This run uses the IHP SG13G2 PDK with a modified .lib file. The gates' delay, capacitance and power values were changed, so the results differ from those of the original IHP SG13G2. The other PDK files (.lef, .gds, wire RC) are unchanged.

### src/rtl/fdct_row.sv
// fdct_row: 8-point 1-D forward DCT, one MAC per cycle, shift-add constant products.
//
// Ports:
//   clk        single clock, rising edge
//   reset      synchronous active-high reset
//   in_data    signed sample x[n] (DW bits)
//   in_valid   in_data valid
//   in_ready   block accepts a sample this cycle (high while loading)
//   out_data   signed coefficient y[k] (DW+4 bits), rounded (S_k + 1024) >>> 11
//   out_valid  out_data valid, held until out_ready
//   out_ready  consumer accepts out_data this cycle
//   out_last   high with out_valid for k = 7
//
// Flow: LOAD collects 8 samples, CALC accumulates one coefficient over 8 cycles,
// OUT presents it; OUT returns to CALC for the next k or to LOAD after k = 7.
module fdct_row #(
  parameter int DW = 12,
  parameter int AW = DW + 16
) (
  input  logic                 clk,
  input  logic                 reset,
  input  logic signed [DW-1:0] in_data,
  input  logic                 in_valid,
  output logic                 in_ready,
  output logic signed [DW+3:0] out_data,
  output logic                 out_valid,
  input  logic                 out_ready,
  output logic                 out_last
);

  localparam int unsigned OW    = DW + 4;
  localparam int unsigned NPTS  = 8;
  localparam int unsigned SHIFT = 11;

  typedef enum logic [1:0] {
    LOAD = 2'd0,
    CALC = 2'd1,
    OUT  = 2'd2
  } state_t;

  state_t                state_q, state_d;
  logic [2:0]            cnt_q, cnt_d;
  logic [2:0]            k_q, k_d;
  logic [2:0]            n_q, n_d;
  logic [4:0]            phase_q, phase_d;
  logic signed [AW-1:0]  acc_q, acc_d;
  logic signed [DW-1:0]  x_q [NPTS];
  logic signed [DW-1:0]  x_d [NPTS];
  logic signed [OW-1:0]  out_data_q, out_data_d;
  logic                  in_ready_q, in_ready_d;
  logic                  out_valid_q, out_valid_d;
  logic                  out_last_q, out_last_d;

  // Coefficient selection and product
  logic [4:0]            fold1;
  logic [3:0]            m_idx;
  logic                  neg;
  logic signed [AW-1:0]  xs;
  logic signed [AW-1:0]  mag;
  logic signed [AW-1:0]  prod;
  logic signed [AW-1:0]  rnd;

  localparam logic signed [AW-1:0] HALF = AW'(1024);

  // phase_q tracks ((2n+1)*k) mod 32 incrementally: starts at k, steps by 2k.
  // Fold into the first quadrant index 0..8; m = 0 (k = 0) maps to 2048.
  always_comb begin
    fold1 = (phase_q > 5'd16) ? (5'd0 - phase_q) : phase_q;
    neg   = 1'b0;
    m_idx = fold1[3:0];
    if (fold1 > 5'd8) begin
      m_idx = 4'(5'd16 - fold1);
      neg   = 1'b1;
    end
  end

  // Shift-add constant multiply of the current sample by W(m_idx)
  always_comb begin
    xs = AW'(x_q[n_q]);
    case (m_idx)
      4'd1:    mag = (xs <<< 11) + (xs <<< 9) + (xs <<< 8) + (xs <<< 4) + (xs <<< 3) + xs;
      4'd2:    mag = (xs <<< 11) + (xs <<< 9) + (xs <<< 6) + (xs <<< 5) + (xs <<< 4) + (xs <<< 2);
      4'd3:    mag = (xs <<< 11) + (xs <<< 8) + (xs <<< 6) + (xs <<< 5) + (xs <<< 3);
      4'd5:    mag = (xs <<< 10) + (xs <<< 9) + (xs <<< 6) + (xs <<< 3) + xs;
      4'd6:    mag = (xs <<< 10) + (xs <<< 6) + (xs <<< 4) + (xs <<< 2);
      4'd7:    mag = (xs <<< 9) + (xs <<< 5) + (xs <<< 4) + (xs <<< 2) + xs;
      default: mag = (xs <<< 11);
    endcase
    prod = neg ? -mag : mag;
  end

  // Next-state and registered-output logic
  always_comb begin
    state_d    = state_q;
    cnt_d      = cnt_q;
    k_d        = k_q;
    n_d        = n_q;
    phase_d    = phase_q;
    acc_d      = acc_q;
    x_d        = x_q;
    out_data_d = out_data_q;
    rnd        = '0;

    case (state_q)
      LOAD: begin
        if (in_valid && in_ready_q) begin
          x_d[cnt_q] = in_data;
          cnt_d      = cnt_q + 3'd1;
          if (cnt_q == 3'd7) begin
            state_d = CALC;
            k_d     = 3'd0;
            n_d     = 3'd0;
            phase_d = 5'd0;
          end
        end
      end
      CALC: begin
        acc_d   = ((n_q == 3'd0) ? '0 : acc_q) + prod;
        n_d     = n_q + 3'd1;
        phase_d = phase_q + {1'b0, k_q, 1'b0};
        if (n_q == 3'd7) begin
          rnd        = acc_d + HALF;
          out_data_d = OW'(rnd >>> SHIFT);
          state_d    = OUT;
        end
      end
      OUT: begin
        if (out_ready) begin
          if (k_q == 3'd7) begin
            state_d = LOAD;
            cnt_d   = 3'd0;
            k_d     = 3'd0;
          end else begin
            state_d = CALC;
            k_d     = k_q + 3'd1;
            n_d     = 3'd0;
            phase_d = {2'b00, k_q} + 5'd1;
          end
        end
      end
      default: begin
        state_d = LOAD;
        cnt_d   = 3'd0;
      end
    endcase

    in_ready_d  = (state_d == LOAD);
    out_valid_d = (state_d == OUT);
    out_last_d  = (state_d == OUT) && (k_d == 3'd7);
  end

  // Control and datapath registers
  always_ff @(posedge clk) begin
    if (reset) begin
      state_q     <= LOAD;
      cnt_q       <= 3'd0;
      k_q         <= 3'd0;
      n_q         <= 3'd0;
      phase_q     <= 5'd0;
      acc_q       <= '0;
      out_data_q  <= '0;
      in_ready_q  <= 1'b1;
      out_valid_q <= 1'b0;
      out_last_q  <= 1'b0;
    end else begin
      state_q     <= state_d;
      cnt_q       <= cnt_d;
      k_q         <= k_d;
      n_q         <= n_d;
      phase_q     <= phase_d;
      acc_q       <= acc_d;
      out_data_q  <= out_data_d;
      in_ready_q  <= in_ready_d;
      out_valid_q <= out_valid_d;
      out_last_q  <= out_last_d;
    end
  end

  // Sample buffer; only ever read after being written during LOAD
  always_ff @(posedge clk) begin
    x_q <= x_d;
  end

  assign in_ready  = in_ready_q;
  assign out_data  = out_data_q;
  assign out_valid = out_valid_q;
  assign out_last  = out_last_q;

endmodule

### config.mk
export PLATFORM = ihp-sg13g2
export DESIGN_NAME = fdct_row
export DESIGN_NICKNAME = d
export VERILOG_FILES = /design/src/rtl/fdct_row.sv
export SDC_FILE = /design/constraint.sdc
export NUM_CORES = 1
export LEC_CHECK = 0
export BUFFER_PORTS_ARGS = -buffer_cell sg13g2_buf_1
export CORE_MARGIN = 20
export CORE_UTILIZATION = 35
export DETAILED_ROUTE_END_ITERATION = 6
export LIB_FILES = /design/modified/sg13g2_stdcell_typ_1p20V_25C.lib
export PLACE_DENSITY = 0.55
export SETUP_SLACK_MARGIN = 0.02
export SYNTH_ARGS = -nofsm -noshare
export SYNTH_HDL_FRONTEND = slang
export SYNTH_SLANG_ARGS = --single-unit
### constraint.sdc
create_clock -name clk -period 10.9 [get_ports clk]
set_input_delay 1.635 -clock clk [delete_from_list [all_inputs] [get_ports clk]]
set_output_delay 1.635 -clock clk [all_outputs]
set_load 0.01 [all_outputs]
### ihp-sg13g2_excerpts/config.mk
# Some lines of ihp-sg13g2/config.mk
# The design's config.mk overrides what is set with ?=.
export DONT_USE_CELLS += \
sg13g2_lgcp_1 \
sg13g2_sighold \
sg13g2_slgcp_1 \
sg13g2_dfrbp_2
export MIN_ROUTING_LAYER    ?= Metal2
export MAX_ROUTING_LAYER    ?= Metal5
### ihp-sg13g2_excerpts/tech.lef
# Some lines of ihp-sg13g2/lef/sg13g2_tech.lef
LAYER Metal2
  TYPE ROUTING ;
  DIRECTION VERTICAL ;
  PITCH 0.48 ;
  WIDTH 0.20 ;
END Metal2
LAYER Metal3
  TYPE ROUTING ;
  DIRECTION HORIZONTAL ;
  PITCH 0.42 ;
  WIDTH 0.20 ;
END Metal3
LAYER Metal4
  TYPE ROUTING ;
  DIRECTION VERTICAL ;
  PITCH 0.48 ;
  WIDTH 0.20 ;
END Metal4
LAYER Metal5
  TYPE ROUTING ;
  DIRECTION HORIZONTAL ;
  PITCH 0.42 ;
  WIDTH 0.20 ;
END Metal5
# Some lines of ihp-sg13g2/lef/sg13g2_stdcell.lef
SITE CoreSite
  CLASS CORE ;
  SIZE 0.48 BY 3.78 ;
END CoreSite
### ihp-sg13g2_excerpts/setRC.tcl
# Some lines of ihp-sg13g2/setRC.tcl
# Resistance in kohm and capacitance in pF, per um of wire. Final timing uses extracted values instead.
set_layer_rc -layer Metal2 -resistance 2.53519E-03 -capacitance 1.69121E-04
set_layer_rc -layer Metal3 -resistance 1.54329E-03 -capacitance 1.82832E-04
set_layer_rc -layer Metal4 -resistance 6.31424E-04 -capacitance 1.66454E-04
set_layer_rc -layer Metal5 -resistance 6.84051E-04 -capacitance 8.57431E-05
set_wire_rc -signal -resistance 2.07259E-03 -capacitance 1.73072E-04
set_wire_rc -clock -resistance 2.48603E-03 -capacitance 1.44812E-04
### ihp-sg13g2_excerpts/modified/cells.lib
/* Modified .lib (not the original IHP SG13G2 values) */
/* Excerpt of the modified library that the flow read. It holds, for a selection of cell families,
   the type with the most instances after synthesis of run 1. It also covers part of the worst setup
   path after layout of run 1. Delay tables are given for some arcs of that path, cut to the rows
   and columns near its slews and loads. Where several tables fit an arc's edges, the slowest sets
   its delay; tables that set no delay on this path are left out. Further tables are examples, with
   their first few index points only. Other cells, attributes and tables are omitted. */
/* /design/modified/sg13g2_stdcell_typ_1p20V_25C.lib (modified) */
library (sg13g2_stdcell_typ_1p20V_25C) {
  delay_model : table_lookup;
  capacitive_load_unit (1,pf);
  leakage_power_unit : "1pW";
  time_unit : "1ns";
  voltage_unit : "1V";
  input_threshold_pct_fall : 50;
  input_threshold_pct_rise : 50;
  nom_voltage : 1.2;
  output_threshold_pct_fall : 50;
  output_threshold_pct_rise : 50;
  slew_lower_threshold_pct_fall : 20;
  slew_lower_threshold_pct_rise : 20;
  slew_upper_threshold_pct_fall : 80;
  slew_upper_threshold_pct_rise : 80;
  power_lut_template (POWER_7x7ds1) {
    variable_1 : input_transition_time;
    variable_2 : total_output_net_capacitance;
  }
  lu_table_template (TIMING_DELAY_7x7ds1) {
    variable_1 : input_net_transition;
    variable_2 : total_output_net_capacitance;
  }
  power_lut_template (passive_POWER_7x1ds1) {
    variable_1 : input_transition_time;
  }
  cell (sg13g2_a21oi_1) {
    area : 9.072;
    cell_leakage_power : 129.359;
    pin (Y) {
      direction : "output";
      function : "!((A1*A2)+B1)";
    }
    pin (A1) {
      direction : "input";
      capacitance : 0.00265225;
    }
    pin (A2) {
      direction : "input";
      capacitance : 0.00268355;
    }
    pin (B1) {
      direction : "input";
      capacitance : 0.0025329;
    }
  }
  cell (sg13g2_a21oi_2) {
    area : 14.5152;
    pin (Y) {
      direction : "output";
      function : "!((A1*A2)+B1)";
      timing () {
        related_pin : "A1";
        timing_sense : negative_unate;
        timing_type : combinational;
        cell_rise (TIMING_DELAY_7x7ds1) {
          index_1 ("0.0966, 0.174, 0.3294");
          index_2 ("0.001, 0.0468");
          values ( \
            "0.115752, 0.362736", \
            "0.138012, 0.409396", \
            "0.163725, 0.491411" \
          );
        }
      }
    }
    pin (A1) {
      direction : "input";
      capacitance : 0.00511548;
    }
    pin (A2) {
      direction : "input";
      capacitance : 0.00535065;
    }
    pin (B1) {
      direction : "input";
      capacitance : 0.0049633;
    }
  }
  cell (sg13g2_and2_1) {
    area : 9.072;
    cell_leakage_power : 191.278;
    pin (X) {
      direction : "output";
      function : "(A*B)";
      timing () {
        related_pin : "A";
        timing_sense : positive_unate;
        timing_type : combinational;
        cell_rise (TIMING_DELAY_7x7ds1) {
          index_1 ("0.0186, 0.0966, 0.174");
          index_2 ("0.001, 0.0234");
          values ( \
            "0.0828719, 0.168853", \
            "0.123109, 0.210306", \
            "0.149514, 0.237744" \
          );
        }
      }
    }
    pin (A) {
      direction : "input";
      capacitance : 0.00231373;
    }
    pin (B) {
      direction : "input";
      capacitance : 0.00230787;
    }
  }
  cell (sg13g2_buf_1) {
    area : 7.2576;
    cell_leakage_power : 271.38;
    pin (X) {
      direction : "output";
      function : "A";
      timing () {
        related_pin : "A";
        timing_sense : positive_unate;
        timing_type : combinational;
        cell_rise (TIMING_DELAY_7x7ds1) {
          index_1 ("0.0966, 0.174, 0.3294");
          index_2 ("0.001, 0.0234, 0.039");
          values ( \
            "0.116164, 0.208919, 0.270025", \
            "0.145303, 0.239091, 0.30008", \
            "0.186071, 0.283786, 0.34466" \
          );
        }
      }
    }
    pin (A) {
      direction : "input";
      capacitance : 0.00269343;
    }
  }
  cell (sg13g2_dfrbpq_1) {
    area : 48.9888;
    cell_leakage_power : 1046.56;
    pin (Q) {
      direction : "output";
      function : "IQ";
    }
    pin (CLK) {
      direction : "input";
      capacitance : 0.00307434;
      internal_power () {
        rise_power (passive_POWER_7x1ds1) {
          index_1 ("0.0186, 0.0966, 0.174");
          values ( \
            "0.00983165, 0.00948784, 0.00951134" \
          );
        }
      }
    }
    pin (D) {
      direction : "input";
      capacitance : 0.00157578;
    }
    pin (RESET_B) {
      direction : "input";
      capacitance : 0.00564619;
    }
    ff (IQ,IQN) {
      clear : "RESET_B'";
      clocked_on : "CLK";
      next_state : "D";
    }
  }
  cell (sg13g2_dfrbpq_2) {
    area : 50.8032;
    pin (Q) {
      direction : "output";
      function : "IQ";
      timing () {
        related_pin : "CLK";
        timing_sense : non_unate;
        timing_type : rising_edge;
        cell_rise (TIMING_DELAY_7x7ds1) {
          index_1 ("0.0186, 0.0966, 0.174");
          index_2 ("0.001, 0.0468");
          values ( \
            "0.252893, 0.36126", \
            "0.309592, 0.417945", \
            "0.34838, 0.456709" \
          );
        }
      }
    }
    pin (CLK) {
      direction : "input";
      capacitance : 0.00308476;
    }
    pin (D) {
      direction : "input";
      capacitance : 0.00157984;
    }
    pin (RESET_B) {
      direction : "input";
      capacitance : 0.0056951;
    }
    ff (IQ,IQN) {
      clear : "RESET_B'";
      clocked_on : "CLK";
      next_state : "D";
    }
  }
  cell (sg13g2_inv_1) {
    area : 5.4432;
    cell_leakage_power : 140.497;
    pin (Y) {
      direction : "output";
      function : "!(A)";
      timing () {
        related_pin : "A";
        timing_sense : negative_unate;
        timing_type : combinational;
        cell_rise (TIMING_DELAY_7x7ds1) {
          index_1 ("0.0186, 0.0966, 0.174");
          index_2 ("0.001, 0.0234, 0.039");
          values ( \
            "0.0255002, 0.105272, 0.15889", \
            "0.0493934, 0.15795, 0.213704", \
            "0.0613295, 0.199677, 0.261934" \
          );
        }
      }
    }
    pin (A) {
      direction : "input";
      capacitance : 0.00321154;
    }
  }
  cell (sg13g2_mux2_1) {
    area : 18.144;
    cell_leakage_power : 517.312;
    pin (X) {
      direction : "output";
      function : "(!S*A0)+(S*A1)";
      timing () {
        related_pin : "A0";
        timing_sense : positive_unate;
        timing_type : combinational;
        cell_fall (TIMING_DELAY_7x7ds1) {
          index_1 ("0.0186, 0.0966");
          index_2 ("0.001, 0.0234");
          values ( \
            "0.175906, 0.310625", \
            "0.233097, 0.36979" \
          );
        }
      }
      internal_power () {
        related_pin : "S";
        rise_power (POWER_7x7ds1) {
          index_1 ("0.0186, 0.0966, 0.174");
          index_2 ("0.001, 0.0234");
          values ( \
            "0.010166, 0.0105923", \
            "0.0100637, 0.0104683", \
            "0.0100287, 0.0103541" \
          );
        }
      }
    }
    pin (A0) {
      direction : "input";
      capacitance : 0.00286397;
    }
    pin (A1) {
      direction : "input";
      capacitance : 0.00297115;
    }
    pin (S) {
      direction : "input";
      capacitance : 0.00520182;
    }
  }
  cell (sg13g2_nand2_1) {
    area : 7.2576;
    cell_leakage_power : 199.864;
    pin (Y) {
      direction : "output";
      function : "!(A*B)";
    }
    pin (A) {
      direction : "input";
      capacitance : 0.00363627;
    }
    pin (B) {
      direction : "input";
      capacitance : 0.00375243;
    }
  }
  cell (sg13g2_nand2_2) {
    area : 10.8864;
    pin (Y) {
      direction : "output";
      function : "!(A*B)";
      timing () {
        related_pin : "A";
        timing_sense : negative_unate;
        timing_type : combinational;
        cell_fall (TIMING_DELAY_7x7ds1) {
          index_1 ("0.0186, 0.0966");
          index_2 ("0.001, 0.0468, 0.078");
          values ( \
            "0.0297021, 0.137481, 0.208634", \
            "0.0520707, 0.181777, 0.253794" \
          );
        }
      }
    }
    pin (A) {
      direction : "input";
      capacitance : 0.00704544;
    }
    pin (B) {
      direction : "input";
      capacitance : 0.00719854;
    }
  }
  cell (sg13g2_nor2_1) {
    area : 7.2576;
    cell_leakage_power : 191.553;
    pin (Y) {
      direction : "output";
      function : "!(A+B)";
    }
    pin (A) {
      direction : "input";
      capacitance : 0.0026758;
    }
    pin (B) {
      direction : "input";
      capacitance : 0.00256877;
    }
  }
  cell (sg13g2_nor4_2) {
    area : 21.7728;
    pin (Y) {
      direction : "output";
      function : "!(A+B+C+D)";
      timing () {
        related_pin : "A";
        timing_sense : negative_unate;
        timing_type : combinational;
        cell_rise (TIMING_DELAY_7x7ds1) {
          index_1 ("0.174, 0.3294, 0.6408");
          index_2 ("0.001, 0.0468");
          values ( \
            "0.231504, 0.651798", \
            "0.265665, 0.703621", \
            "0.305376, 0.790713" \
          );
        }
      }
    }
    pin (A) {
      direction : "input";
      capacitance : 0.00506781;
    }
    pin (B) {
      direction : "input";
      capacitance : 0.0050311;
    }
    pin (C) {
      direction : "input";
      capacitance : 0.00499141;
    }
    pin (D) {
      direction : "input";
      capacitance : 0.00486989;
    }
  }
  cell (sg13g2_o21ai_1) {
    area : 9.072;
    cell_leakage_power : 224.153;
    pin (Y) {
      direction : "output";
      function : "!((A1+A2)*B1)";
      timing () {
        related_pin : "A1";
        timing_sense : negative_unate;
        timing_type : combinational;
        cell_fall (TIMING_DELAY_7x7ds1) {
          index_1 ("0.0186, 0.0966, 0.174, 0.3294");
          index_2 ("0.001, 0.0234, 0.039");
          values ( \
            "0.0546844, 0.166833, 0.243193", \
            "0.0863904, 0.208335, 0.285247", \
            "0.106065, 0.243432, 0.323383", \
            "0.131535, 0.300368, 0.389342" \
          );
        }
      }
    }
    pin (A1) {
      direction : "input";
      capacitance : 0.00306811;
    }
    pin (A2) {
      direction : "input";
      capacitance : 0.00303995;
    }
    pin (B1) {
      direction : "input";
      capacitance : 0.00292076;
    }
  }
  cell (sg13g2_or2_1) {
    area : 9.072;
    pin (X) {
      direction : "output";
      function : "(A+B)";
      timing () {
        related_pin : "B";
        timing_sense : positive_unate;
        timing_type : combinational;
        cell_fall (TIMING_DELAY_7x7ds1) {
          index_1 ("0.0966, 0.174");
          index_2 ("0.001, 0.0234, 0.039, 0.0648");
          values ( \
            "0.114438, 0.178112, 0.213208, 0.269372", \
            "0.136426, 0.20157, 0.236891, 0.293364" \
          );
        }
      }
    }
    pin (A) {
      direction : "input";
      capacitance : 0.00311063;
    }
    pin (B) {
      direction : "input";
      capacitance : 0.00289437;
    }
  }
  cell (sg13g2_or3_1) {
    area : 12.7008;
    cell_leakage_power : 148.746;
    pin (X) {
      direction : "output";
      function : "(A+B+C)";
    }
    pin (A) {
      direction : "input";
      capacitance : 0.00326873;
    }
    pin (B) {
      direction : "input";
      capacitance : 0.00318481;
    }
    pin (C) {
      direction : "input";
      capacitance : 0.00302788;
    }
  }
  cell (sg13g2_tiehi) {
    area : 7.2576;
    cell_leakage_power : 121.939;
    pin (L_HI) {
      direction : "output";
      function : "1";
    }
  }
  cell (sg13g2_xnor2_1) {
    area : 14.5152;
    cell_leakage_power : 231.773;
    pin (Y) {
      direction : "output";
      function : "!(A^B)";
      internal_power () {
        related_pin : "B";
        rise_power (POWER_7x7ds1) {
          index_1 ("0.0186, 0.0966, 0.174");
          index_2 ("0.001, 0.0234");
          values ( \
            "0.00851149, 0.00847611", \
            "0.00815069, 0.00831938", \
            "0.00815666, 0.00833429" \
          );
        }
      }
    }
    pin (A) {
      direction : "input";
      capacitance : 0.00652128;
    }
    pin (B) {
      direction : "input";
      capacitance : 0.00590244;
    }
  }
  cell (sg13g2_xor2_1) {
    area : 14.5152;
    pin (X) {
      direction : "output";
      function : "(A^B)";
      timing () {
        related_pin : "A";
        timing_sense : positive_unate;
        timing_type : combinational;
        when : "!B";
        cell_rise (TIMING_DELAY_7x7ds1) {
          index_1 ("0.0966, 0.174, 0.3294, 0.6408");
          index_2 ("0.001, 0.0234, 0.039");
          values ( \
            "0.202186, 0.449802, 0.618457", \
            "0.248518, 0.494959, 0.663283", \
            "0.316821, 0.561908, 0.729799", \
            "0.41444, 0.662712, 0.830202" \
          );
        }
      }
    }
    pin (A) {
      direction : "input";
      capacitance : 0.00666451;
    }
    pin (B) {
      direction : "input";
      capacitance : 0.00595731;
    }
  }
}
Results with the modified .lib:
# Use of the excerpt's cells after synthesis of run 1
[synth_cells_by_type]
columns = ["cell_type", "n", "total_area_um2"]
rows = [
  ["buf_1", 442, 3207.9],
  ["o21ai_1", 407, 3692.3],
  ["nor2_1", 376, 2728.9],
  ["nand2_1", 367, 2663.5],
  ["a21oi_1", 285, 2585.5],
  ["xnor2_1", 265, 3846.5],
  ["mux2_1", 205, 3719.5],
  ["dfrbpq_1", 157, 7691.2],
  ["and2_1", 107, 970.7],
  ["or3_1", 77, 978.0],
  ["or2_1", 75, 680.4],
  ["xor2_1", 59, 856.4],
  ["inv_1", 55, 299.4],
  ["a21oi_2", 18, 261.3],
  ["nor4_2", 7, 152.4],
  ["nand2_2", 5, 54.4],
  ["tiehi", 1, 7.3],
  ["types not in the excerpt (24)", 1571, 18564.8],
  ["total", 4479, 52960.4],
]

# Worst setup path after layout of run 1, arc by arc
# Loads are pin plus wire capacitance. Wire resistance can move a delay away from a plain table lookup.
[layout_launch]
path_kind = "register to register"
launch_clk_at_ns = 0.4617
[layout_arcs]
columns = ["cell_type", "arc", "edges", "wire_delay_in_ns", "input_slew_ns", "fanout", "load_cap_pF", "arc_delay_ns"]
rows = [
  ["dfrbpq_2", "CLK -> Q", "rise -> rise", 0.0000, 0.0295, 3, 0.0274, 0.3232],
  ["buf_8", "A -> X", "rise -> rise", 0.0002, 0.1009, 7, 0.0751, 0.1727],
  ["buf_4", "A -> X", "rise -> rise", 0.0010, 0.0722, 5, 0.0323, 0.1754],
  ["buf_8", "A -> X", "rise -> rise", 0.0002, 0.0683, 5, 0.0262, 0.1258],
  ["mux2_1", "S -> X", "rise -> fall", 0.0003, 0.0393, 2, 0.0095, 0.3123],
  ["mux2_1", "A0 -> X", "fall -> fall", 0.0001, 0.0952, 2, 0.0135, 0.3083],
  ["or2_1", "B -> X", "fall -> fall", 0.0002, 0.1185, 5, 0.0258, 0.1898],
  ["a221oi_1", "B1 -> Y", "fall -> rise", 0.0006, 0.0901, 1, 0.0101, 0.3479],
  ["buf_2", "A -> X", "rise -> rise", 0.0001, 0.3252, 2, 0.0274, 0.2740],
  ["buf_1", "A -> X", "rise -> rise", 0.0012, 0.1024, 2, 0.0102, 0.1563],
  ["buf_2", "A -> X", "rise -> rise", 0.0001, 0.0725, 8, 0.0568, 0.2324],
  ["o21ai_1", "A1 -> Y", "rise -> fall", 0.0001, 0.1713, 3, 0.0136, 0.1820],
  ["[... 21 more ...]", "n/a", "n/a", "n/a", "n/a", "n/a", "n/a", "n/a"],
  ["o21ai_1", "A1 -> Y", "rise -> fall", 0.0002, 0.0748, 2, 0.0094, 0.1222],
  ["a21oi_2", "A1 -> Y", "fall -> rise", 0.0001, 0.1210, 2, 0.0075, 0.1591],
  ["a21o_1", "A2 -> X", "rise -> rise", 0.0001, 0.1205, 2, 0.0086, 0.2571],
  ["a21o_1", "A2 -> X", "rise -> rise", 0.0001, 0.0850, 4, 0.0138, 0.2640],
  ["buf_1", "A -> X", "rise -> rise", 0.0001, 0.1264, 1, 0.0087, 0.1593],
  ["nand2_2", "A -> Y", "rise -> fall", 0.0001, 0.0656, 4, 0.0196, 0.0922],
  ["mux2_1", "S -> X", "fall -> rise", 0.0002, 0.0840, 1, 0.0048, 0.2811],
  ["nand4_1", "B -> Y", "rise -> fall", 0.0000, 0.0717, 2, 0.0127, 0.1964],
  ["nor4_2", "A -> Y", "fall -> rise", 0.0001, 0.1843, 1, 0.0094, 0.3106],
  ["xor2_1", "A -> X", "rise -> rise", 0.0001, 0.2275, 1, 0.0049, 0.3144],
  ["nand2_1", "B -> Y", "rise -> fall", 0.0000, 0.1619, 1, 0.0082, 0.1179],
  ["a21oi_2", "A1 -> Y", "fall -> rise", 0.0001, 0.1608, 1, 0.0032, 0.1467],
]
[layout_path_end]
t_arrival_ns = 10.6930
t_required_ns = 11.1643
slack_ns = 0.4713

Results with the modified .lib:
==> results of run 1 <==
==> placed cells by master, fill, tap and decap left out, types with 91 or more instances in the layout <==
| master | n |
|---|---|
| a21oi_1 | 253 |
| a221oi_1 | 195 |
| nand4_1 | 91 |
| buf_2 | 238 |
| dfrbpq_1 | 155 |
| nor3_1 | 126 |
| o21ai_1 | 407 |
| and2_1 | 104 |
| nor2_1 | 348 |
| buf_1 | 854 |
| nand2_1 | 357 |
| a21o_1 | 105 |
| nand3_1 | 184 |
| a22oi_1 | 147 |
| mux2_1 | 201 |
| tiehi | 157 |
| xnor2_1 | 265 |
==> routing by layer <==
metal / part of all wire [%] / wire length (um) / global-route usage, %
Metal3: 43 / 79000 / 19.4
Metal2: 41 / 75100 / 27.2
Metal4: 14 / 25400 / 2.50
Metal5: 1.4 / 2510 / 0.349
==> metrics by stage <==
step,instances,hold WS (ns)
after floorplan,4635,0.456
after global placement,4672,0.451
after detailed placement,4672,0.458
after CTS,4764,0.471
after global routing,5117,0.496
final,5117,0.462
==> area by class of cell <==
class	count	area, um^2	area share [%]
multi-input combinational	3516	38300	64.3
inverter	57	314	0.527
clock inverter	3	16.3	0.0274
tie	157	1140	1.91
sequential	157	7690	12.9
clock buffer	49	2220	3.73
timing repair buffer	1178	9910	16.6
==> power groups by stage <==
stage,registers (mW),logic [mW],clock network (mW)
global placement,0.804,4.05,0
floorplan,0.791,3.08,0
CTS,0.797,4.15,0.785
finish,0.796,4.65,0.786
detailed placement,0.803,4.08,0
global route,0.802,4.96,0.815
==> worst min-delay path, stage by stage (launching register included) <==
cell	delay, ns
dfrbpq_1	0.27
nand2_1	0.04
a21oi_1	0.08
==> what timing repair did <==
action | 4_1_cts | 5_1_grt
setup buffers | 40 | 353
pin swaps | 24 | 264
resized for setup | 9 | 326
endpoints found under the setup margin | 8 | 16
==> worst min-delay path by stage <==
stage                 start           end  slack, ns  depth (start not counted)
2_1_floorplan     acc_q[20]     acc_q[20]       0.46                          2
3_3_place_gp   out_data[10]  out_data[10]       0.45                          2
3_5_place_dp   out_data[12]  out_data[12]       0.46                          2
4_1_cts        out_data[13]  out_data[13]       0.47                          2
5_1_grt        out_data[10]  out_data[10]       0.50                          2
6_report       out_data[13]  out_data[13]       0.46                          2
==> cells by family (layout without fill, tap and decap cells) <==
| family | Yosys count | count (layout) | share of synthesized area, % |
|---|---|---|---|
| compound gates | 1168 | 1168 | 23.5 |
| xor+xnor | 324 | 324 | 8.88 |
| buf+inv | 805 | 1287 | 14.6 |
| flops | 157 | 157 | 14.5 |
| mux | 208 | 208 | 7.17 |
| other cells | 1 | 157 | 0.0137 |
| simple gates | 1816 | 1816 | 31.4 |
==> synth_stat cells (35+ instances only) <==
master | count | area (um^2)
nor2b_1 | 35 | 318
nand3_1 | 184 | 1670
a21oi_1 | 285 | 2590
mux2_1 | 205 | 3720
nand2b_1 | 83 | 753
nor2_1 | 376 | 2730
inv_1 | 55 | 299
nand4_1 | 91 | 991
a221oi_1 | 195 | 2830
and3_1 | 56 | 711
and2_1 | 107 | 971
dfrbpq_1 | 157 | 7690
or3_1 | 77 | 978
nor3_1 | 149 | 1350
a22oi_1 | 147 | 1590
a21o_1 | 116 | 1470
o21ai_1 | 407 | 3690
buf_2 | 161 | 1460
buf_4 | 97 | 1410
nor4_1 | 81 | 882
nand2_1 | 367 | 2660
and4_1 | 40 | 581
or2_1 | 75 | 680
xor2_1 | 59 | 856
buf_1 | 442 | 3210
xnor2_1 | 265 | 3850
buf_8 | 39 | 920
==> registers in the layout, summed over array words and instances, names as in the netlist, 2 cells and up <==
| name | count |
|---|---|
| k_q | 3 |
| phase_q | 5 |
| out_data | 16 |
| acc_q | 27 |
| n_q | 3 |
| cnt_q | 3 |
| x_q | 96 |
| state_q | 2 |
==> results.md, run 1 <==
- Drc violations: 0
- Synthesis Warnings: 1
- Relative slew slack: 56.2%
- F_max: 0.0959 GHz
- Vias: between 30000 and 40000
- Nets@finish: 5132
- Combinational power share: between 70% and 80%
- Port bufs: 34
- R2r startpoint: n_q[1]
- Max-fanout violation count: 1
- FF+latch count, synth: 157
- Global-route wire length before repair: 254000 um
- CTS tree: built
- Die Ht: 429 um
- Fillers: 9955
- Cells after synthesis: approximately 4500
- Unique masters post-synth: 41
- Initial antenna violation count: 0
- Critical path capture point type: flop
- P_leak: roughly 12000 nW
- R2R depth: 44
- P_int: slightly above 3 mW
- Clock Latency Late Sink: between 0.4 and 0.5 ns
- Vias in the first global route: 33004
- Worst Path Max Fanout: 8
- Clk root buf: buf_16
- Critical path required time: ~11 ns
- I/O pin cnt: 35
- Placed Area: 52700 um^2
- CP top delay family: compound AO/OA/AOI/OAI gates
- Crit path DAT: 10.69 ns
- Setup TNS: 0 ns
- Tapcells: 0
- Via density: a little over 7
- ANT cells: 0
- Power per cell area: 105 nW/um^2
- Cts bufs inserted: between 40 and 50
- RSZ-0062 raised after global routing: true
- Worst path depth: 44
- Post-Route Skew: around 0.028 ns
- Final Cell Area: 59600 um^2
- Area growth syn-to-layout: 12.5%
- Worst slew pin tran: 1.10 ns
- Hold-fix buffers, CTS: 0
- Post-synth top flop: dfrbpq_1
- Status: finished with violations
- R2R Setup Slk: roughly 0.47 ns
- Post-layout util: between 30% and 40%
- Synth Cell Area: 53000 um^2
- Core area: approximately 150000 um^2
- Total grt overflow: 0
- Tcrit/Tclk final: roughly 96%
- CP max-delay cell: a221oi_1
- Reg power frac: between 10% and 20%
- Starting density of the core: a little over a third
- Largest net degree at the start of global routing: 17
- Final Max Tran Viols: 0
- Row count: between 100 and 150
- DR iter-0 viols: 3391
- CP Launch Type: flop
- Sw frac: 49.8%
- Bufs on Longest Clock Path: 3
- Routed Antenna Nets: 0
- Net load switching power: 3.10 mW
- Share of cells above drive strength 1: 11.4%
- GP Congestion: 0.697
- H-tree depth: 5
- Dpl ws: -0.379 ns
- Max cap viols: 0
- Worst VDD drop: 4.92 mV
- Worst hold path class: reg2reg
- RR Endpoint: out_data[15]
- Buf+Inv Stages, Crit Path: 12
- Reg clk slew, reported paths: 0.03 ns
- DRT Pass-1 Iters: 5
- Most used cell, CP: buf_2
- Routed wire per std cell: 35.6 um
- Final WL: 182000 um
- Crit path to: out_data[15]
- Crit-path max cell delay: between 0.4 and 0.5 ns
- Crit path time final: between 10 and 15 ns
- Final setup viols: 0
- Pwr Total: 6.23 mW
- Post-synthesis sequential area ratio: approximately 15%
- Die Area: 184000 um^2
- Die width: 429 um
- Final Hold Viols: 0
- Critical path launch point: n_q[1]
- DP HPWL: 149000 um
- Clock power share: 12.6%
- Sink Count: 157
- Setup CP Type: reg2reg
- Total track usage: 12.1%
- Synth Area per Inst: between 10 and 15 um^2
- Failing checks: max-fanout violations
- Final WS setup: 0.471 ns
(Power assumes the default switching activity.)
==> inputs of run 2 (changes only) <==
BUFFER_PORTS_ARGS = -buffer_cell sg13g2_buf_4   (was -buffer_cell sg13g2_buf_1)
Results with the modified .lib:
==> results.md, run 2 (same netlist as run 1, synthesis figures left out) <==
- Max-fanout violation count: 1 (unchanged)
- Failing checks: max-fanout violations (unchanged)
- DP HPWL: 151000 um (was 149000 um)
- Metal3 Wirelength: 77900 um (was 79000 um)
- Top sig layer: Metal5 (unchanged)
- Pwr Total: 6.04 mW (was 6.23 mW)
- I/O pin cnt: 35 (unchanged)
- H-tree depth: 5 (unchanged)
- Clock Latency Late Sink: 0.49 ns (was 0.48 ns)
- Via density: 7.29 (was 7.18)
- Bufs on Longest Clock Path: 3 (unchanged)
- Metal4 WL post-DR: 25500 um (was 25400 um)
- Final WL: 181000 um (was 182000 um)
- Post-Layout Cell Count: 4916 (was 5117)
- Setup TNS: 0 ns (unchanged)
- DRT Metal2 WL: 75100 um (about the same)
- Crit-path max cell delay: 0.69 ns (was 0.42 ns)
- Largest net degree at the start of global routing: 17 (unchanged)
- Worst slew pin tran: 1.02 ns (was 1.10 ns)
- Sink Count: 157 (unchanged)
- Final WS setup: 0.331 ns (was 0.471 ns)
- Register with the most flip-flops: x_q (unchanged)
- Tcrit/Tclk final: 97.0% (was 95.7%)
- Drc violations: 0 (unchanged)
- Tapcells: 0 (unchanged)
- Vias: 35825 (was 36761)
- Worst hold path class: reg2reg (unchanged)
- Buf+Inv Stages, Crit Path: 9 (was 12)
- Total grt overflow: 0 (unchanged)
- Clk root buf: buf_16 (unchanged)
- Nets@finish: 4931 (was 5132)
- Placed insts: 4679 (was 4672)
- DRT Pass-1 Iters: 5 (unchanged)
- Worst VDD drop: 3.54 mV (was 4.92 mV)
- Global-route wire length before repair: 257000 um (was 254000 um)
- Most common cell after layout, fill and taps aside: buf_1 (unchanged)
- Setup CP Type: reg2reg (unchanged)
- CTS tree: built (unchanged)
- Post-Route Skew: 0.0283 ns (was 0.0278 ns)
- Max cap viols: 0 (unchanged)
- Critical path capture point type: flop (unchanged)
- Port bufs: 34 (unchanged)
- Die width: 429 um (unchanged)
- Crit path DAT: 10.85 ns (was 10.69 ns)
- Post-layout util: 38.2% (was 39.8%)
- Power per cell area: 106 nW/um^2 (was 105 nW/um^2)
- Crit path time final: 10.57 ns (was 10.43 ns)
- Area growth syn-to-layout: 8.11% (was 12.5%)
- Final Hold Viols: 0 (unchanged)
- Routed Antenna Nets: 0 (unchanged)
- Worst Path Max Fanout: 7 (was 8)
- Total track usage: 12.3% (was 12.1%)
- Die Area: 184000 um^2 (unchanged)
- F_max: 0.0946 GHz (was 0.0959 GHz)
- Vias in the first global route: 33238 (was 33004)
- CP max-delay cell: a221oi_1 (unchanged)
- CP top delay family: compound AO/OA/AOI/OAI gates (unchanged)
- Critical path required time: 11.19 ns (was 11.16 ns)
- Share of cells above drive strength 1: 8.62% (was 11.4%)
- Routed wire per std cell: 36.9 um (was 35.6 um)
- ANT cells: 0 (unchanged)
- Status: finished with violations (unchanged)
- Reg clk slew, reported paths: 0.03 ns (about the same)
- Starting density of the core: 35.3% (unchanged)
- Core area: 150000 um^2 (unchanged)
- Cts bufs inserted: 49 (unchanged)
- Initial antenna violation count: 0 (unchanged)
- Dpl ws: -0.221 ns (was -0.379 ns)
- CP Launch Type: flop (unchanged)
- Final Max Tran Viols: 0 (unchanged)
- Most used cell, CP: buf_2 (unchanged)
- GP Congestion: 0.691 (was 0.697)
- Max reg flops: 96 (unchanged)
- Row count: 102 (unchanged)
- Final setup viols: 0 (unchanged)
- P_leak: 12500 nW (was 12300 nW)
- Most frequent cells in the layout: 727 x buf_1, 407 x o21ai_1, 365 x nor2_1, 363 x nand2_1, 273 x a21oi_1 (was 854 x buf_1, 407 x o21ai_1, 357 x nand2_1, 348 x nor2_1, 265 x xnor2_1)
- DR iter-0 viols: 3634 (was 3391)
- Relative slew slack: 59.3% (was 56.2%)
- Die Ht: 429 um (unchanged)
==> run 2: cell count changes in the layout (fill, tap and decap cells not counted), sizes merged <==
cell and change:
buf -201
==> run 2: what timing repair did <==
action / CTS / global route
hold endpoints to repair: 0 / 0
setup buffers: 21 / 164
endpoints found under the setup margin: 4 / 11
gates cloned: 0 / 0
gates resized for setup: 3 / 120
hold buffers: 0 / 0
pin swaps: 17 / 143
==> run 2: cell type report <==
class | count | area (um^2)
clock buffer | 49 | 2220
clock inverter | 3 | 16.3
fill | 10052 | 92600
inverter | 57 | 316
multi-input combinational | 3516 | 37900
sequential | 157 | 7690
tie | 157 | 1140
timing repair buffer | 977 | 8000
==> run 2: worst paths after layout <==
check | end | slack (ns) | depth (start not counted) | from
worst max-delay path | out_data[15] | 0.33 | 42 | n_q[1]
worst min-delay path | out_data[0] | 0.47 | 2 | out_data[0]
worst max register to register | out_data[15] | 0.33 | 42 | n_q[1]
worst min register to register | out_data[0] | 0.47 | 2 | out_data[0]
==> run 2: worst register-to-register path: cells and delay by family (launching register included) <==
kind | cells | stage delay (ns)
AND/OR/NAND/NOR | 14 | 2.63
AO/OA/AOI/OAI | 14 | 3.52
flip-flops | 1 | 0.34
XOR/XNOR | 4 | 1.57
multiplexers | 1 | 0.37
buffers and inverters | 9 | 1.93
==> run 2: metal layers <==
layer	vias up	track usage, %
Metal1	16501	-
Metal2	16644	27.5
Metal3	2461	19.3
Metal4	219	3.04
Metal5	-	0.414
==> run 2: report_power, final <==
part / total [mW] / internal (mW) / switching (mW)
registers: 0.798 / 0.770 / 0.0281
clock network: 0.788 / 0.509 / 0.268
logic: 4.46 / 1.70 / 2.75
==> run 2: stage by stage <==
step	hold slack, ns	cell area, um^2
floorplan	0.456	54100
global placement	0.459	53000
detailed placement	0.465	53000
CTS	0.476	55500
global route	0.505	57300
finish	0.472	57300
==> inputs of run 3 (changes only) <==
CORE_UTILIZATION = 30   (was 35)
MAX_ROUTING_LAYER = Metal4   (was not set)
PLACE_DENSITY = 0.49   (was 0.55)
clock period = 11.48 ns   (was 10.9 ns; I/O delays follow)
Results with the modified .lib:
==> results.md, run 3 (same netlist as run 1, synthesis figures left out) <==
- Bufs on Longest Clock Path: 3 (unchanged)
- Initial antenna violation count: 0 (unchanged)
- Starting density of the core: 30.3% (was 35.3%)
- Largest net degree at the start of global routing: 17 (unchanged)
- Critical path required time: 11.75 ns (was 11.19 ns)
- Max-fanout violation count: 1 (unchanged)
- DRT Pass-1 Iters: 7 (was 5)
- Setup TNS: 0 ns (unchanged)
- Vias in the first global route: 33073 (was 33238)
- CP Launch Type: flop (unchanged)
- Clock Latency Late Sink: 0.49 ns (about the same)
- Clk root buf: buf_16 (unchanged)
- Status: finished with violations (unchanged)
- Final Cell Area: 55900 um^2 (was 57300 um^2)
- Crit-path max cell delay: 0.46 ns (was 0.69 ns)
- Critical path capture point type: flop (unchanged)
- Core area: 175000 um^2 (was 150000 um^2)
- Most used cell, CP: buf_1 (was buf_2)
- Setup CP Type: reg2reg (unchanged)
- Tcrit/Tclk final: 96.2% (was 97.0%)
- Hold-fix buffers, CTS: 0 (unchanged)
- F_max: 0.0905 GHz (was 0.0946 GHz)
- Most common cell after layout, fill and taps aside: buf_1 (unchanged)
- Global-route wire length before repair: 266000 um (was 257000 um)
- Final WL: 188000 um (was 181000 um)
- Sink Count: 157 (unchanged)
- Via density: 7.44 (was 7.29)
- Cts bufs inserted: 49 (unchanged)
- Max cap viols: 0 (unchanged)
- Power per cell area: 102 nW/um^2 (was 106 nW/um^2)
- ANT cells: 0 (unchanged)
- Crit path DAT: 11.32 ns (was 10.85 ns)
- Worst hold path class: reg2reg (unchanged)
- P_leak: 15800 nW (was 12500 nW)
- Routed wire per std cell: 39.4 um (was 36.9 um)
- DP HPWL: 156000 um (was 151000 um)
- H-tree depth: 5 (unchanged)
- GP Congestion: 0.859 (was 0.691)
- Total track usage: 15.3% (was 12.3%)
- Most frequent cells in the layout: 656 x buf_1, 407 x o21ai_1, 365 x nor2_1, 363 x nand2_1, 275 x a21oi_1 (was 727 x buf_1, 407 x o21ai_1, 365 x nor2_1, 363 x nand2_1, 273 x a21oi_1)
- Final Hold Viols: 0 (unchanged)
- Final WS setup: 0.434 ns (was 0.331 ns)
- Die Area: 212000 um^2 (was 184000 um^2)
- CP max-delay cell: xnor2_1 (was a221oi_1)
- Die width: 460 um (was 429 um)
- Placed Area: 51900 um^2 (was 53000 um^2)
- Relative slew slack: 64.0% (was 59.3%)
- Routed Antenna Nets: 0 (unchanged)
- Tapcells: 0 (unchanged)
- Reg clk slew, reported paths: 0.03 ns (about the same)
- Drc violations: 0 (unchanged)
- Die Ht: 460 um (was 429 um)
- Vias: 35510 (was 35825)
- Area growth syn-to-layout: 5.55% (was 8.11%)
- Final setup viols: 0 (unchanged)
- Dpl ws: -0.135 ns (was -0.221 ns)
- Hold Slack: 0.483 ns (was 0.472 ns)
- CTS tree: built (unchanged)
- Worst VDD drop: 4.06 mV (was 3.54 mV)
- Worst slew pin tran: 0.904 ns (was 1.02 ns)
- I/O pin cnt: 35 (unchanged)
- Final Max Tran Viols: 0 (unchanged)
- Worst Path Max Fanout: 8 (was 7)
- Crit path time final: 11.05 ns (was 10.57 ns)
- Nets@finish: 4788 (was 4931)
- Post-Route Skew: 0.0318 ns (was 0.0283 ns)
- Row count: 110 (was 102)
- Port bufs: 34 (unchanged)
- Failing checks: max-fanout violations (unchanged)
- Register with the most flip-flops: x_q (unchanged)
- Max reg flops: 96 (unchanged)
- Share of cells above drive strength 1: 7.02% (was 8.62%)
- DR iter-0 viols: 3694 (was 3634)
- Total grt overflow: 0 (unchanged)
[run 3: changes by cell type in the layout (fill, tap and decap cells not counted), sizes merged]
cell	before	now
buf	1026	883
[run 3: where the power goes]
part / total [mW] / internal (mW) / switching (mW)
Sequential: 0.756 / 0.731 / 0.0255
Clock: 0.750 / 0.483 / 0.253
Combinational: 4.18 / 1.55 / 2.63
Total: 5.69 / 2.77 / 2.91
[run 3: what timing repair did]
action,in CTS,in global routing
endpoints found under the setup margin,3,15
setup buffers,16,158
hold endpoints to repair,0,0
cloned,0,0
resized for setup,3,60
pin swaps,9,116
[run 3: cell type report]
type	count	area, um^2
tie	157	1140
sequential	157	7690
clock buffer	49	2220
multi-input combinational	3516	37800
inverter	57	314
timing repair buffer	834	6750
clock inverter	3	16.3
fill	12126	119000
[run 3: through the flow]
| step | power (mW) | std cells | utilization, % |
|---|---|---|---|
| floorplan | 3.68 | 4635 | - |
| global placement | 4.62 | 4547 | 29.7 |
| detailed placement | 4.63 | 4547 | 29.7 |
| CTS | 5.41 | 4615 | 31.1 |
| global route | 6.02 | 4773 | 32.0 |
| finish | 5.69 | 4773 | 32.0 |
[run 3: worst paths after layout]
path	startpoint	endpoint	slack, ns	depth (start not counted)
worst min register to register	out_data[5]	out_data[5]	0.48	2
worst min-delay path	out_data[5]	out_data[5]	0.48	2
worst max register to register	n_q[1]	out_data[14]	0.43	44
worst max-delay path	n_q[1]	out_data[14]	0.43	44
[run 3: worst max-delay path: cells and delay by family, from the launching register on]
family	cells	cell delay, ns
AO/OA/AOI/OAI	12	2.70
XOR/XNOR	4	1.45
buffers and inverters	13	3.36
flip-flops	1	0.40
multiplexers	3	0.91
AND/OR/NAND/NOR	12	2.00
[run 3: layer usage]
metal	up-vias	GRT usage (%)	share of wire, %	routed length (um)
Metal2	16970	25.6	44	82500
Metal1	16227	-	-	-
Metal5	-	-	0	0
Metal3	2313	18.7	46	87100
Metal4	0	0.634	9.8	18300
